`config.mk`:
```
export PLATFORM = asap7
export DESIGN_NAME = sr_latch_driver
export DESIGN_NICKNAME = d
export VERILOG_FILES = /design/src/rtl/sr_latch_driver.sv
export SDC_FILE = /design/constraint.sdc
export NUM_CORES = 1
export LEC_CHECK = 0
export BUFFER_PORTS_ARGS = -buffer_cell BUFx2_ASAP7_75t_R
export CORE_MARGIN = 1.2
export CORE_UTILIZATION = 30
export CORNER = BC
export DETAILED_ROUTE_END_ITERATION = 8
export SLEW_MARGIN = 40
export SYNTH_ARGS = -nofsm -noshare
export SYNTH_HDL_FRONTEND = slang
export SYNTH_SLANG_ARGS = --single-unit
```
`constraint.sdc`:
```
# times in ps, capacitances in fF
create_clock -name clk -period 220 [get_ports clk]
set_input_delay 33 -clock clk [delete_from_list [all_inputs] [get_ports clk]]
set_output_delay 33 -clock clk [all_outputs]
set_load 5 [all_outputs]
```
`src/rtl/sr_latch_driver.sv`:
```
// sr_latch_driver: turns level-write requests into exclusive S/R pulses, then verifies latch feedback.
module sr_latch_driver #(
  parameter int PULSE_W = 2,
  parameter int GAP_W = 1
) (
  input  logic clk,
  input  logic rst_n,
  input  logic req_valid,
  input  logic req_level,
  output logic req_ready,
  output logic s,
  output logic r,
  input  logic q_fb,
  input  logic qn_fb,
  input  logic fault_clr,
  output logic done,
  output logic fault
);
  typedef enum logic [2:0] {IDLE, DRIVE, GAP, CHECK, FAULT} state_t;
  localparam logic [7:0] PW = 8'(PULSE_W - 1);
  localparam logic [7:0] GW = 8'(GAP_W - 1);
  state_t state;
  logic lvl;
  logic [7:0] cnt;
  // every output is assigned for the state being entered, so all of them are plain registers
  always_ff @(posedge clk)
    if (!rst_n) begin
      state <= IDLE;
      lvl <= 1'b0;
      cnt <= 8'd0;
      s <= 1'b0;
      r <= 1'b0;
      done <= 1'b0;
      fault <= 1'b0;
      req_ready <= 1'b0;
    end else begin
      done <= 1'b0;
      case (state)
        IDLE:
          if (req_valid && req_ready) begin
            state <= DRIVE;
            lvl <= req_level;
            cnt <= PW;
            s <= req_level;
            r <= ~req_level;
            req_ready <= 1'b0;
          end else req_ready <= 1'b1;
        DRIVE:
          if (cnt == 8'd0) begin
            s <= 1'b0;
            r <= 1'b0;
            state <= (GAP_W > 0) ? GAP : CHECK;
            cnt <= GW;
          end else cnt <= cnt - 8'd1;
        GAP:
          if (cnt == 8'd0) state <= CHECK;
          else cnt <= cnt - 8'd1;
        CHECK:
          if (q_fb == lvl && qn_fb == ~lvl) begin
            state <= IDLE;
            done <= 1'b1;
            req_ready <= 1'b1;
          end else begin
            state <= FAULT;
            fault <= 1'b1;
          end
        FAULT:
          if (fault_clr) begin
            state <= IDLE;
            fault <= 1'b0;
            req_ready <= 1'b1;
          end
        default: state <= IDLE;
      endcase
    end
endmodule

```
`asap7_excerpts/config.mk`:
```
# Some lines of asap7/config.mk
# A value set with ?= is a default, which the design's own settings replace.
export DONT_USE_CELLS          = *x1p*_ASAP7* *xp*_ASAP7*
export DONT_USE_CELLS          += SDF* ICG*
export MIN_ROUTING_LAYER       ?= M2
export MIN_CLK_ROUTING_LAYER   ?= M4
export MAX_ROUTING_LAYER       ?= M7
```
`asap7_excerpts/tech.lef`:
```
# Some lines of asap7/lef/asap7_tech_1x_201209.lef
LAYER M1
  TYPE ROUTING ;
  DIRECTION VERTICAL ;
  PITCH 0.036 ;
  WIDTH 0.018 ;
END M1
LAYER M2
  TYPE ROUTING ;
  DIRECTION HORIZONTAL ;
  WIDTH 0.018 ;
  PITCH 0.045 0.036 ;
END M2
LAYER M3
  TYPE ROUTING ;
  DIRECTION VERTICAL ;
  PITCH 0.036 ;
  WIDTH 0.018 ;
END M3
LAYER M4
  TYPE ROUTING ;
  DIRECTION HORIZONTAL ;
  PITCH 0.048 ;
  WIDTH 0.024 ;
END M4
LAYER M5
  TYPE ROUTING ;
  DIRECTION VERTICAL ;
  PITCH 0.048 ;
  WIDTH 0.024 ;
END M5
LAYER M6
  TYPE ROUTING ;
  DIRECTION HORIZONTAL ;
  PITCH 0.064 ;
  WIDTH 0.032 ;
END M6
LAYER M7
  TYPE ROUTING ;
  DIRECTION VERTICAL ;
  PITCH 0.064 ;
  WIDTH 0.032 ;
  TYPE ROUTING ;
  DIRECTION VERTICAL ;
END M7
# Some lines of asap7/lef/asap7sc7p5t_28_R_1x_220121a.lef
SITE asap7sc7p5t
  CLASS CORE ;
  SIZE 0.054 BY 0.270 ;
END asap7sc7p5t
```
`asap7_excerpts/setRC.tcl`:
```
# Some lines of asap7/setRC.tcl
# Resistance in kohm and capacitance in fF, per um of wire. Final timing uses extracted values instead.
set_layer_rc -layer M2 -resistance 4.62311E-02 -capacitance 1.84542E-01
set_layer_rc -layer M3 -resistance 3.63251E-02 -capacitance 1.53955E-01
set_layer_rc -layer M4 -resistance 2.03083E-02 -capacitance 1.89434E-01
set_layer_rc -layer M5 -resistance 1.93005E-02 -capacitance 1.71593E-01
set_layer_rc -layer M6 -resistance 1.18619E-02 -capacitance 1.76146E-01
set_layer_rc -layer M7 -resistance 1.25311E-02 -capacitance 1.47030E-01
set_wire_rc -signal -resistance 3.23151E-02 -capacitance 1.73323E-01
set_wire_rc -clock -resistance 5.13971E-02 -capacitance 1.44549E-01
```
`asap7_excerpts/cells.lib`:
```
/* Excerpt of the cell library that the flow read, with its values unchanged. It holds, for a
   selection of cell families, the type with the most instances after synthesis of the first run.
   Some cells of the worst setup path after layout of the first run are included. Some of that
   path's arcs have their delay table, in full. Of an arc's conditions, only those that set its
   delay on the path are kept. Further tables are examples, with their first few index points only.
   Units and nominal conditions, the same in each file, are given once. Other cells, attributes and
   tables are omitted. */
/* asap7/lib/NLDM/asap7sc7p5t_AO_RVT_FF_nldm_211120.lib.gz */
library (asap7sc7p5t_AO_RVT_FF_nldm_211120) {
  delay_model : table_lookup;
  capacitive_load_unit (1,ff);
  leakage_power_unit : "1pW";
  time_unit : "1ps";
  voltage_unit : "1V";
  nom_temperature : 0;
  nom_voltage : 0.77;
  operating_conditions (PVT_0P77V_0C) {
    process : 1;
    temperature : 0;
    voltage : 0.77;
  }
  lu_table_template (delay_template_7x7_x1) {
    variable_1 : input_net_transition;
    variable_2 : total_output_net_capacitance;
  }
  cell (AOI22x1_ASAP7_75t_R) {
    area : 0.1458;
    pin (Y) {
      direction : output;
      function : "(!A1 * !B1) + (!A1 * !B2) + (!A2 * !B1) + (!A2 * !B2)";
      timing () {
        related_pin : "B1";
        timing_sense : negative_unate;
        timing_type : combinational;
        when : "(!A1 * A2 * B2)";
        cell_rise (delay_template_7x7_x1) {
          index_1 ("5, 10, 20, 40, 80, 160, 320");
          index_2 ("0.72, 1.44, 2.88, 5.76, 11.52, 23.04, 46.08");
          values ( \
            "9.34232, 11.2018, 14.8912, 22.2133, 36.8009, 65.9576, 124.232", \
            "10.5773, 12.4419, 16.1565, 23.4843, 38.0849, 67.2345, 125.506", \
            "12.6833, 14.7445, 18.5666, 25.919, 40.5605, 69.7444, 128.025", \
            "15.7451, 18.2002, 22.6703, 30.6027, 45.394, 74.5729, 132.813", \
            "20.14, 23.2298, 28.5392, 38.1786, 54.736, 84.2005, 142.739", \
            "26.7339, 30.5944, 37.344, 49.2825, 68.9387, 102.392, 162.352", \
            "37.0937, 41.9994, 50.633, 65.3284, 90.0051, 130.043, 198.994" \
          );
        }
      }
    }
    pin (A1) {
      direction : input;
      capacitance : 1.19891;
    }
    pin (A2) {
      direction : input;
      capacitance : 1.33496;
    }
    pin (B1) {
      direction : input;
      capacitance : 1.10319;
    }
    pin (B2) {
      direction : input;
      capacitance : 1.24856;
    }
  }
}
/* asap7/lib/NLDM/asap7sc7p5t_INVBUF_RVT_FF_nldm_220122.lib.gz */
library (asap7sc7p5t_INVBUF_RVT_FF_nldm_211120) {
  cell (INVx1_ASAP7_75t_R) {
    area : 0.04374;
    leakage_power () {
      value : 32.6162;
    }
    pin (Y) {
      direction : output;
      function : "!A";
    }
    pin (A) {
      direction : input;
      capacitance : 0.683716;
    }
  }
}
/* asap7/lib/NLDM/asap7sc7p5t_OA_RVT_FF_nldm_211120.lib.gz */
library (asap7sc7p5t_OA_RVT_FF_nldm_211120) {
  cell (OA211x2_ASAP7_75t_R) {
    area : 0.11664;
    leakage_power () {
      value : 109.87;
    }
    pin (Y) {
      direction : output;
      function : "(A1 * B * C) + (A2 * B * C)";
    }
    pin (A1) {
      direction : input;
      capacitance : 0.541166;
    }
    pin (A2) {
      direction : input;
      capacitance : 0.570419;
    }
    pin (B) {
      direction : input;
      capacitance : 0.437017;
    }
    pin (C) {
      direction : input;
      capacitance : 0.447261;
    }
  }
}
/* asap7/lib/NLDM/asap7sc7p5t_SIMPLE_RVT_FF_nldm_211120.lib.gz */
library (asap7sc7p5t_SIMPLE_RVT_FF_nldm_250407) {
  lu_table_template (delay_template_7x7) {
    variable_1 : input_net_transition;
    variable_2 : total_output_net_capacitance;
  }
  cell (AND2x2_ASAP7_75t_R) {
    area : 0.08748;
    cell_leakage_power : 91.3895;
    leakage_power () {
      value : 91.3895;
    }
    pin (Y) {
      direction : output;
      function : "(A * B)";
      timing () {
        related_pin : "B";
        timing_sense : positive_unate;
        timing_type : combinational;
        cell_rise (delay_template_7x7) {
          index_1 ("5, 10, 20, 40, 80, 160, 320");
          index_2 ("1.44, 2.88, 5.76, 11.52, 23.04, 46.08, 92.16");
          values ( \
            "14.5526, 17.064, 21.3821, 29.3052, 44.6323, 75.0805, 135.871", \
            "16.0074, 18.5079, 22.8394, 30.7643, 46.0984, 76.553, 137.348", \
            "18.674, 21.1732, 25.5252, 33.439, 48.7714, 79.2408, 140.036", \
            "22.2, 24.7497, 29.1523, 37.1895, 52.5519, 83.0027, 143.811", \
            "26.787, 29.3834, 33.8191, 41.8233, 57.2419, 87.7866, 148.593", \
            "32.2677, 35.0826, 39.6322, 47.6557, 62.9111, 93.4601, 154.605", \
            "38.3376, 41.5458, 46.4652, 54.6509, 69.957, 100.328, 161.188" \
          );
        }
      }
    }
    pin (A) {
      direction : input;
      capacitance : 0.565527;
    }
    pin (B) {
      direction : input;
      capacitance : 0.577011;
    }
  }
}
/* asap7/lib/NLDM/asap7sc7p5t_SEQ_RVT_FF_nldm_220123.lib */
library (asap7sc7p5t_SEQ_RVT_FF_nldm_220123) {
  power_lut_template (passive_power_template_7x1) {
    variable_1 : input_transition_time;
  }
  cell (DFFHQNx1_ASAP7_75t_R) {
    area : 0.2916;
    leakage_power () {
      value : 150.698;
    }
    pin (QN) {
      direction : output;
      function : "IQN";
    }
    pin (CLK) {
      direction : input;
      capacitance : 0.52201;
      internal_power () {
        when : "(!D * !QN)";
        fall_power (passive_power_template_7x1) {
          index_1 ("5, 10");
          values ( \
            "0.729938, 0.724046" \
          );
        }
      }
    }
    pin (D) {
      direction : input;
      capacitance : 0.62135;
    }
    ff (IQN,IQNN) {
      clocked_on : "CLK";
      next_state : "!D";
    }
  }
}
```
### Use of the excerpt's cells after synthesis of the first run

Instances and area
* INVx1: number 18, area 0.787 sq um
* DFFHQNx1: number 17, area 4.957 sq um
* AND2x2: number 15, area 1.312 sq um
* OA211x2: number 8, area 0.933 sq um
* AOI22x1: number 1, area 0.146 sq um
* other types (17): number 51, area 5.147 sq um
* total: number 110, area 13.282 sq um

### Slew, load and delay along the final worst setup path of the first run

With extracted wires. A load is pins plus wire; the timer also models wire resistance, so a delay can differ from the table's value at that load.

* path type: register to register
* launch clock arrival: 33.1 ps

Arcs
* DFFHQNx1: timing arc CLK->QN, edges rise->rise, input wire delay 0.0 ps, input transition 22.5 ps, load capacitance 5.57 fF, cell delay 55.3 ps
* AND4x2: timing arc D->Y, edges rise->rise, input wire delay 0.6 ps, input transition 42.0 ps, load capacitance 6.88 fF, cell delay 39.7 ps
* NAND2x2: timing arc A->Y, edges rise->fall, input wire delay 1.1 ps, input transition 30.0 ps, load capacitance 3.99 fF, cell delay 11.8 ps
* AOI22x1: timing arc B1->Y, edges fall->rise, input wire delay 0.1 ps, input transition 15.5 ps, load capacitance 6.61 fF, cell delay 26.7 ps
* AND2x2: timing arc B->Y, edges rise->rise, input wire delay 0.5 ps, input transition 46.3 ps, load capacitance 0.82 fF, cell delay 21.8 ps
* OA21x2: timing arc A2->Y, edges rise->rise, input wire delay 0.1 ps, input transition 7.6 ps, load capacitance 0.67 fF, cell delay 14.6 ps

* arrival: 205.5 ps
* data required time: 247.4 ps
* setup slack: 41.9 ps

==> results of run 1 <==
[cell type report]
type	instances	area, um^2	share of cell area (%)
Multi-Input combinational cell	73	7.377	46.77
Sequential cell	17	4.957	31.42
Tap cell	48	1.400	8.872
Timing Repair Buffer	11	0.8019	5.083
Inverter	18	0.7873	4.991
Clock buffer	4	0.4520	2.865
[kinds of logic after synthesis]
| logic type | after synthesis |
|---|---|
| simple gates | 38 |
| flops | 17 |
| compound gates | 35 |
| buf+inv | 20 |
[cells in the mapped netlist, types with 2 or more instances]
cell type | count | share of area, %
NAND2x1 | 5 | 3.3
AND4x2 | 2 | 1.8
OA21x2 | 6 | 4.6
OAI22x1 | 2 | 2.2
NOR2x1 | 3 | 2.0
INVx1 | 18 | 5.9
AND3x1 | 10 | 6.6
AO21x1 | 7 | 4.6
AND2x2 | 15 | 9.9
OAI21x1 | 6 | 5.3
OA211x2 | 8 | 7.0
DFFHQNx1 | 17 | 37
AOI21x1 | 2 | 1.8
[report_power, final]
group	total, mW	internal [mW]	switching [mW]	leakage, nW
Clock	0.0891	0.0491	0.0400	0.359
Combinational	0.308	0.147	0.161	6.76
Sequential	0.185	0.157	0.0276	2.78
Total	0.582	0.353	0.229	9.90
[layer usage]
metal  track usage (%)  share of wire (%)  vias up
M6                   0                  0        0
M7                   0                  0        -
M1                   -                  -      403
M4               1.799                7.7        5
M5              0.7503                1.3        0
M3               7.610                 46       40
M2               8.531                 44      515
[stage by stage]
step / util, % / cells
floorplan: - / 110
global placement: 35.89 / 167
detailed placement: 35.89 / 167
CTS: 36.95 / 171
global route: 36.95 / 171
finish: 36.95 / 171
[flip-flops by register name, summed over array words and instances (netlist names)]
signal and cells:
done 1, cnt 8, lvl 1, fault 1, req_ready 1, r 1, state 3, s 1
[final timing paths]
check        endpoint  slack [ps]
max reg2reg    cnt[6]          42
min reg2reg         r          49
min                 r          18
max            cnt[6]          42
[critical path: cells and delay by family (launching register included)]
family / cells / cell delay, ps
AO/OA/AOI/OAI: 2 / 41
flip-flops: 1 / 55
AND/OR/NAND/NOR: 3 / 73
==> flow_summary.toml, run 1 <==
[power]
power_mw = 0.5818
leakage_nw = 9.899
powerDensity_nw_per_um2 = 36880
ir_drop_mv = 6.425

[synthesis]
ys_ff_latch = 17
ys_async_sr_fraction_pct = 0
ys.flop_type = "DFFHQNx1"
yosysSeqAreaShare_pct = 37.32
synth_fp_nets = 117
ys.warnings.count = 1
synth_xor_xnor_area_share_pct = 0
synthAdderAreaFrac_pct = 0
synth_comb_area_leader = "compound AO/OA/AOI/OAI gates"
ys_types = 22
synthCells = 110
post_synth.cell_area_avg_um2 = 0.1207
syn-cell-area_um2 = 13.28
synth_compound_area_share_pct = 29.53
synthSimpleGateAreaFrac_pct = 26.02

[critical_path]
critPathMaxFanout = 8
max_stage_delay_ps = 55
crit_path_top_delay_cell = "DFFHQNx1"
endpoint_kind = "flop"
path_cells = "AND4x2 > NAND2x2 > AOI22x1 > AND2x2 > OA21x2"
arrival_ps = 205
setup.worst_path.start = "cnt[0]"
reg2regPathDepth = 5
rr_startpoint = "cnt[0]"
crit_path_start_kind = "flop"
required_ps = 247
critical_path_class = "reg -> reg"

[finish]
fin_nets = 131
drive_gt1_share_pct = 39.84
layout_commonest_cell = "INVx1"
synthToLayoutAreaGrowth_pct = 18.77
finalInstanceArea_um2 = 15.78
layout_common_cells = "INVx1, DFFHQNx1, AND2x2, BUFx2, AND3x1"
nFillCells = 213
diodes = 0

[drt]
dr_wl_m4_um = 18
routed_wl_um = 234
dr.pass1.iters = 2
route.m3.wl_um = 107
drc = 0
viasPerCell = 5.632
drtAntennaViolNets = 0
wl_per_cell_um = 1.368
dr_total_vias = 963
m2Wirelength_um = 104
drtIter0Drc = 16

[place]
placed_area_um2 = 15.32
portBuffers = 11
detailed_place_hpwl_um = 179
dp_slack_ps = 38.59
gp_congestion = 0.5123

[timing]
slew_viol_final = 0
tns_ps = 0
whs_ps = 17.53
min_period_over_period_pct = 80.95
hold_viol_final = 0
slew_headroom_pct = 85.18
fin_ws_ps = 41.91
layout_min_cycle_time_ps = 178.1
setup_violations = 0
worst_pin_slew_ps = 47.41
fin_worst_skew_ps = 2.607
rsz0062_at_grt = "no"
max_freq_ghz = 5.615

[hold_path]
hold_start = "req_level"
hold_depth = 3
hp-class = "in -> reg"

[floorplanning]
die_h_um = 9.053
die-width_um = 9.053
dieArea_um2 = 81.96
row_count = 24
core_area_um2 = 42.69
top_level_ports = 12
start_util_pct = 31.11

[grt]
grt_max_degree = 19
grt_pass1_vias = 963
grt_overflow = 0
track_usage_pct = 3.857
grt_pass1_wl_um = 405

[clock_tree]
clockRootBuffer = "BUFx2"
cts_num_sinks = 17
htreeDepth = 1
cts_tree = "built"
clk_pin_slew_ps = 24
cts-buffers-inserted = 3
cts_setup_buffers = 0
postCtsHoldBufs = 0
clock_path_buffers = 2
clk_latency_ps = 34
cts.repair.resized = 0

[flow_run]
maxCapViolations = 0

[outcome]
status = "finished clean"
No activity file was read; power rests on OpenSTA's default activity.
==> run 2: changes to the inputs <==
==> constraint.sdc (replaced) <==
# times in ps, capacitances in fF
create_clock -name clk -period 145 [get_ports clk]
set_input_delay 21.75 -clock clk [delete_from_list [all_inputs] [get_ports clk]]
set_output_delay 21.75 -clock clk [all_outputs]
set_load 5 [all_outputs]
==> run 2 against run 1 <==
  * The flow now finishes with violations (negative setup slack)
  * Utilization up 5.2 points
  * Global-route usage grew 0.17 points
  * Via count grew 5.8%
  * Worst hold slack got worse by 11 ps
  * Setup slack got worse by 53 ps
  * First-iteration DRC count up 69%
  * Count of clock-buffer cells in the layout unchanged
  * Non-clock buffer count up 23
  * Critical endpoint is now cnt[0]
  * Highest routed layer unchanged
==> flow_summary.toml, run 2 (synthesized netlist as in run 1, its figures left out) <==
[power]
leakage_nw = 13.12
power_mw = 0.9820
ir_drop_mv = 10.56
powerDensity_nw_per_um2 = 54620

[floorplanning]
top_level_ports = 12
core_area_um2 = 42.69
start_util_pct = 31.11
row_count = 24
die-width_um = 9.053
die_h_um = 9.053
dieArea_um2 = 81.96

[drt]
m2Wirelength_um = 116
drtIter0Drc = 27
route.m3.wl_um = 113
drc = 0
routed_wl_um = 251
dr.pass1.iters = 2
dr_wl_m4_um = 18
drtAntennaViolNets = 0
viasPerCell = 5.253
dr_total_vias = 1019
wl_per_cell_um = 1.294

[critical_path]
critPathMaxFanout = 3
reg2reg_to = "cnt[0]"
r2r_slack_ps = -11
crit_path_start_kind = "flop"
crit_path_top_delay_cell = "DFFHQNx2"
path_cells = "AND4x2 > BUFx3 > AND2x2 > AND2x4 > OAI21x1 > OA211x2"
arrival_ps = 190
critical_path_class = "reg -> reg"
endpoint_kind = "flop"
rr_startpoint = "cnt[0]"
required_ps = 179
max_stage_delay_ps = 44
reg2regPathDepth = 6

[place]
portBuffers = 11
detailed_place_hpwl_um = 188.3
dp_slack_ps = -17.64
gp_congestion = 0.4999
placed_area_um2 = 16.88
dp.cells = 184

[clock_tree]
cts-buffers-inserted = 3
clockRootBuffer = "BUFx2"
postCtsHoldBufs = 0
clock_path_buffers = 2
clk_pin_slew_ps = 22
cts_num_sinks = 17
clk_latency_ps = 33
cts_tree = "built"
htreeDepth = 1

[timing]
slew_viol_final = 0
fin_worst_skew_ps = 2.062
worst_pin_slew_ps = 46.92
max_freq_ghz = 6.418
fin_ws_ps = -10.82
slew_headroom_pct = 85.34
whs_ps = 6.966
min_period_over_period_pct = 107.5
layout_min_cycle_time_ps = 155.8
hold_viol_final = 0
rsz0062_at_grt = "yes"
setup_violations = 14
tns_ps = -101.5

[finish]
layout_commonest_cell = "BUFx3"
fin_cells = 194
drive_gt1_share_pct = 53.42
finalInstanceArea_um2 = 17.98
top_regs = "cnt (8), state (3)"
fin_util_pct = 42.11
largest_reg_flops = 8
nFillCells = 228
diodes = 0
synthToLayoutAreaGrowth_pct = 35.35
top_register = "cnt"
fin_nets = 154
layout_common_cells = "BUFx3, INVx1, BUFx2, DFFHQNx1, AND2x2"

[outcome]
violations = "negative setup slack"
status = "finished, violations left"

[hold_path]
hp-class = "in -> reg"
hold_depth = 3
hold_start = "req_level"
worstHoldEndpoint = "r"

[grt]
grt_max_degree = 19
grt_pass1_wl_um = 419
track_usage_pct = 4.030
grt_pass1_vias = 1005
grt_overflow = 0

[flow_run]
maxCapViolations = 0
[run 2: cell types whose count changed in the layout (fill, tap and decap cells not counted), sizes merged]
cell	previous run	this run
BUF	15	38
[run 2: worst max-delay path by stage]
stage | from | to | slack (ps) | cells after the start
finish | cnt[0] | cnt[0] | -11 | 6
global route | state[2] | cnt[2] | -16 | 5
CTS | cnt[0] | cnt[2] | -12 | 5
detailed placement | cnt[0] | cnt[2] | -18 | 5
global placement | state[1] | cnt[2] | -16 | 5
floorplan | cnt[1] | cnt[2] | -25 | 5
[run 2: layer usage]
layer / up-vias / GRT usage, % / share of wire [%]
M6: 0 / 0 / 0
M3: 34 / 7.729 / 45
M1: 449 / - / -
M7: - / 0 / 0
M5: 0 / 0.6431 / 0.80
M2: 531 / 9.228 / 46
M4: 5 / 1.953 / 7.2
[run 2: layout make-up]
| type | count | area (um^2) | area share (%) |
|---|---|---|---|
| Timing Repair Buffer | 34 | 2.814 | 15.65 |
| Clock buffer | 4 | 0.2916 | 1.622 |
| Tap cell | 48 | 1.400 | 7.786 |
| Sequential cell | 17 | 4.986 | 27.74 |
| Inverter | 18 | 0.8019 | 4.461 |
| Multi-Input combinational cell | 73 | 7.684 | 42.74 |
[run 2: worst max-delay path: cells and delay by family (launching register included)]
family / cells / cell delay, ps
flip-flops: 1 / 44
buffers and inverters: 1 / 16
AO/OA/AOI/OAI: 2 / 34
AND/OR/NAND/NOR: 3 / 62
[run 2: repair_timing]
action,CTS,global route
endpoints found under the setup margin,14,14
resized for setup,6,1
pin swaps,8,5
setup buffers,3,3
[run 2: power by group]
group | switching [mW] | leakage (nW) | internal (mW)
logic | 0.297 | 10.1 | 0.329
clock network | 0.0574 | 0.174 | 0.0369
registers | 0.0221 | 2.87 | 0.240
==> run 3: changes to the inputs <==
--- a/config.mk
+++ b/config.mk
@@ -5,12 +5,12 @@
 export SDC_FILE = /design/constraint.sdc
 export NUM_CORES = 1
 export LEC_CHECK = 0
+export ABC_AREA = 1
 export BUFFER_PORTS_ARGS = -buffer_cell BUFx2_ASAP7_75t_R
 export CORE_MARGIN = 1.2
 export CORE_UTILIZATION = 30
 export CORNER = BC
 export DETAILED_ROUTE_END_ITERATION = 8
-export SLEW_MARGIN = 40
 export SYNTH_ARGS = -nofsm -noshare
 export SYNTH_HDL_FRONTEND = slang
 export SYNTH_SLANG_ARGS = --single-unit
==> run 3 against run 2 <==
  * The flow still finishes with violations (negative setup slack)
  * Area after synthesis grew 16%
  * Die area grew 12%
  * Power shrank 14%
  * Largest power group unchanged
==> flow_summary.toml, run 3 <==
[outcome]
status = "finished, violations left"
violations = "negative setup slack"

[grt]
grt_max_degree = 10
grt_pass1_wl_um = 481
track_usage_pct = 4.030
grt_overflow = 0
grt_pass1_vias = 1222

[finish]
fin_util_pct = 42.45
synthToLayoutAreaGrowth_pct = 37.33
layout_commonest_cell = "NAND2x1"
fin_nets = 181
layout_common_cells = "NAND2x1, BUFx3, INVx1"
top_regs = "cnt (8), state (3)"
finalInstanceArea_um2 = 21.24
diodes = 0
largest_reg_flops = 8
top_register = "cnt"
drive_gt1_share_pct = 39.88

[critical_path]
critPathMaxFanout = 7
critical_path_class = "reg -> reg"
r2r_slack_ps = -9
path_delay_family = "flip-flops"
reg2regPathDepth = 7
endpoint_kind = "flop"
crit_path_start_kind = "flop"
crit_buf_inv = 2
arrival_ps = 178
required_ps = 169
max_stage_delay_ps = 48
crit_path_top_delay_cell = "DFFHQNx1"
reg2reg_to = "cnt[3]"
critPathMostFrequentCell = "AOI21x1"
path_cells = "NAND2x1 > BUFx3 > AOI21x1 > AOI21x1 > BUFx6f > NAND2x1 > AOI21x1"
rr_startpoint = "state[1]"

[synthesis]
ys.flop_type = "DFFHQNx1"
ys_async_sr_fraction_pct = 0
synth_area_leaders = "DFFHQNx1, NAND2x1, AOI21x1"
ys_types = 21
netlist.area_leader.share_pct = 32.05
synthCells = 131
synth_fp_nets = 138
synth_largest_area_cell = "DFFHQNx1"
yosysSeqAreaShare_pct = 32.05
yosysMostFrequentCell = "NAND2x1"
synth_commonest_cells = "NAND2x1, INVx1, DFFHQNx1, AOI21x1, NOR2x1"
ys.warnings.count = 1
ys_ff_latch = 17
post_synth.cell_area_avg_um2 = 0.1181
syn-cell-area_um2 = 15.47

[clock_tree]
cts-buffers-inserted = 3
cts_tree = "built"
cts_num_sinks = 17
clock_path_buffers = 2
clk_latency_ps = 34
htreeDepth = 1
clk_pin_slew_ps = 24
clockRootBuffer = "BUFx2"

[place]
detailed_place_hpwl_um = 223.4
portBuffers = 11
placed_area_um2 = 20.12
gp_congestion = 0.5437

[hold_path]
hold_start = "req_level"
hold_depth = 3
hp-class = "in -> reg"
worstHoldEndpoint = "s"

[timing]
layout_min_cycle_time_ps = 153.6
min_period_over_period_pct = 105.9
fin_worst_skew_ps = 2.575
worst_pin_slew_ps = 35.23
max_freq_ghz = 6.510
rsz0062_at_grt = "yes"
slew_viol_final = 0
whs_ps = 3.417
tns_ps = -63.49
setup_violations = 11
hold_viol_final = 0
slew_headroom_pct = 88.99
fin_ws_ps = -8.617

[drt]
viasPerCell = 4.893
drc = 0
wl_per_cell_um = 1.187
dr.pass1.iters = 2
drtAntennaViolNets = 0
dr_total_vias = 1101
routed_wl_um = 267
drtIter0Drc = 2

[power]
leakage_nw = 14.56
powerDensity_nw_per_um2 = 39690
ir_drop_mv = 7.364

[floorplanning]
dieArea_um2 = 91.78
core_area_um2 = 50.04
start_util_pct = 30.91
top_level_ports = 12
die-width_um = 9.580
row_count = 26
die_h_um = 9.580

[flow_run]
maxCapViolations = 0
==> run 3: cells by family (layout without fill, tap and decap cells) <==
kind of cell / count (synthesis) / after routing / synth area share, %
flops: 17 / 17 / 32.05
compound gates: 28 / 28 / 21.96
simple gates: 57 / 57 / 35.34
buf+inv: 26 / 68 / 7.540
xor+xnor: 3 / 3 / 3.110
==> run 3: layer usage <==
metal  wire (um)  vias to the layer above  track usage (%)
M7             0                        -                0
M6             0                        0                0
M5             3                        0           0.3305
M4            16                        7            2.177
M3           146                       27            9.344
M2           100                      577            7.440
M1             -                      490                -
==> run 3: worst max path at each step <==
stage	startpoint	slack, ps	cells after the start	endpoint
floorplan	cnt[0]	-17	6	cnt[6]
global placement	state[2]	-11	7	cnt[5]
detailed placement	state[2]	-11	7	cnt[5]
CTS	state[1]	-7	7	state[1]
global route	state[1]	-14	7	cnt[3]
finish	state[1]	-9	7	cnt[3]
==> run 3: layout make-up <==
cell class	instances	area (um^2)
repair buffers	39	3.295
multi-input cells	88	10.00
flip-flops and latches	17	4.972
fillers	244	28.80
clock buffers	4	0.2916
well taps	52	1.516
inverters	25	1.166
==> run 3: what timing repair did <==
action,in CTS,in global routing
hold endpoints to repair,0,1
gates cloned,0,0
setup buffers,2,0
setup endpoints to repair,14,15
hold buffers,0,1
resized for setup,9,2
pin swaps,12,2
==> run 3: worst reg2reg max path, delay by kind of cell, from the launching register on <==
kind	cells	stage delay, ps
simple gates	2	28
compound gates	3	34
buf+inv	2	34
flops	1	48
==> run 3: power breakdown <==
group          switching (mW)  internal (mW)  total, mW
sequential             0.0224          0.224      0.246
combinational           0.280          0.221      0.500
clock                  0.0594         0.0369     0.0963
==> run 3: metrics by stage <==
step                      cells  total power [mW]  worst slack, ps
final                       225            0.8431           -8.617
after detailed placement    218            0.7258           -11.31
after floorplan             131            0.5993           -16.68
after CTS                   224            0.8400           -7.140
after global placement      218            0.7200           -11.39
after global routing        225            0.8757           -13.79
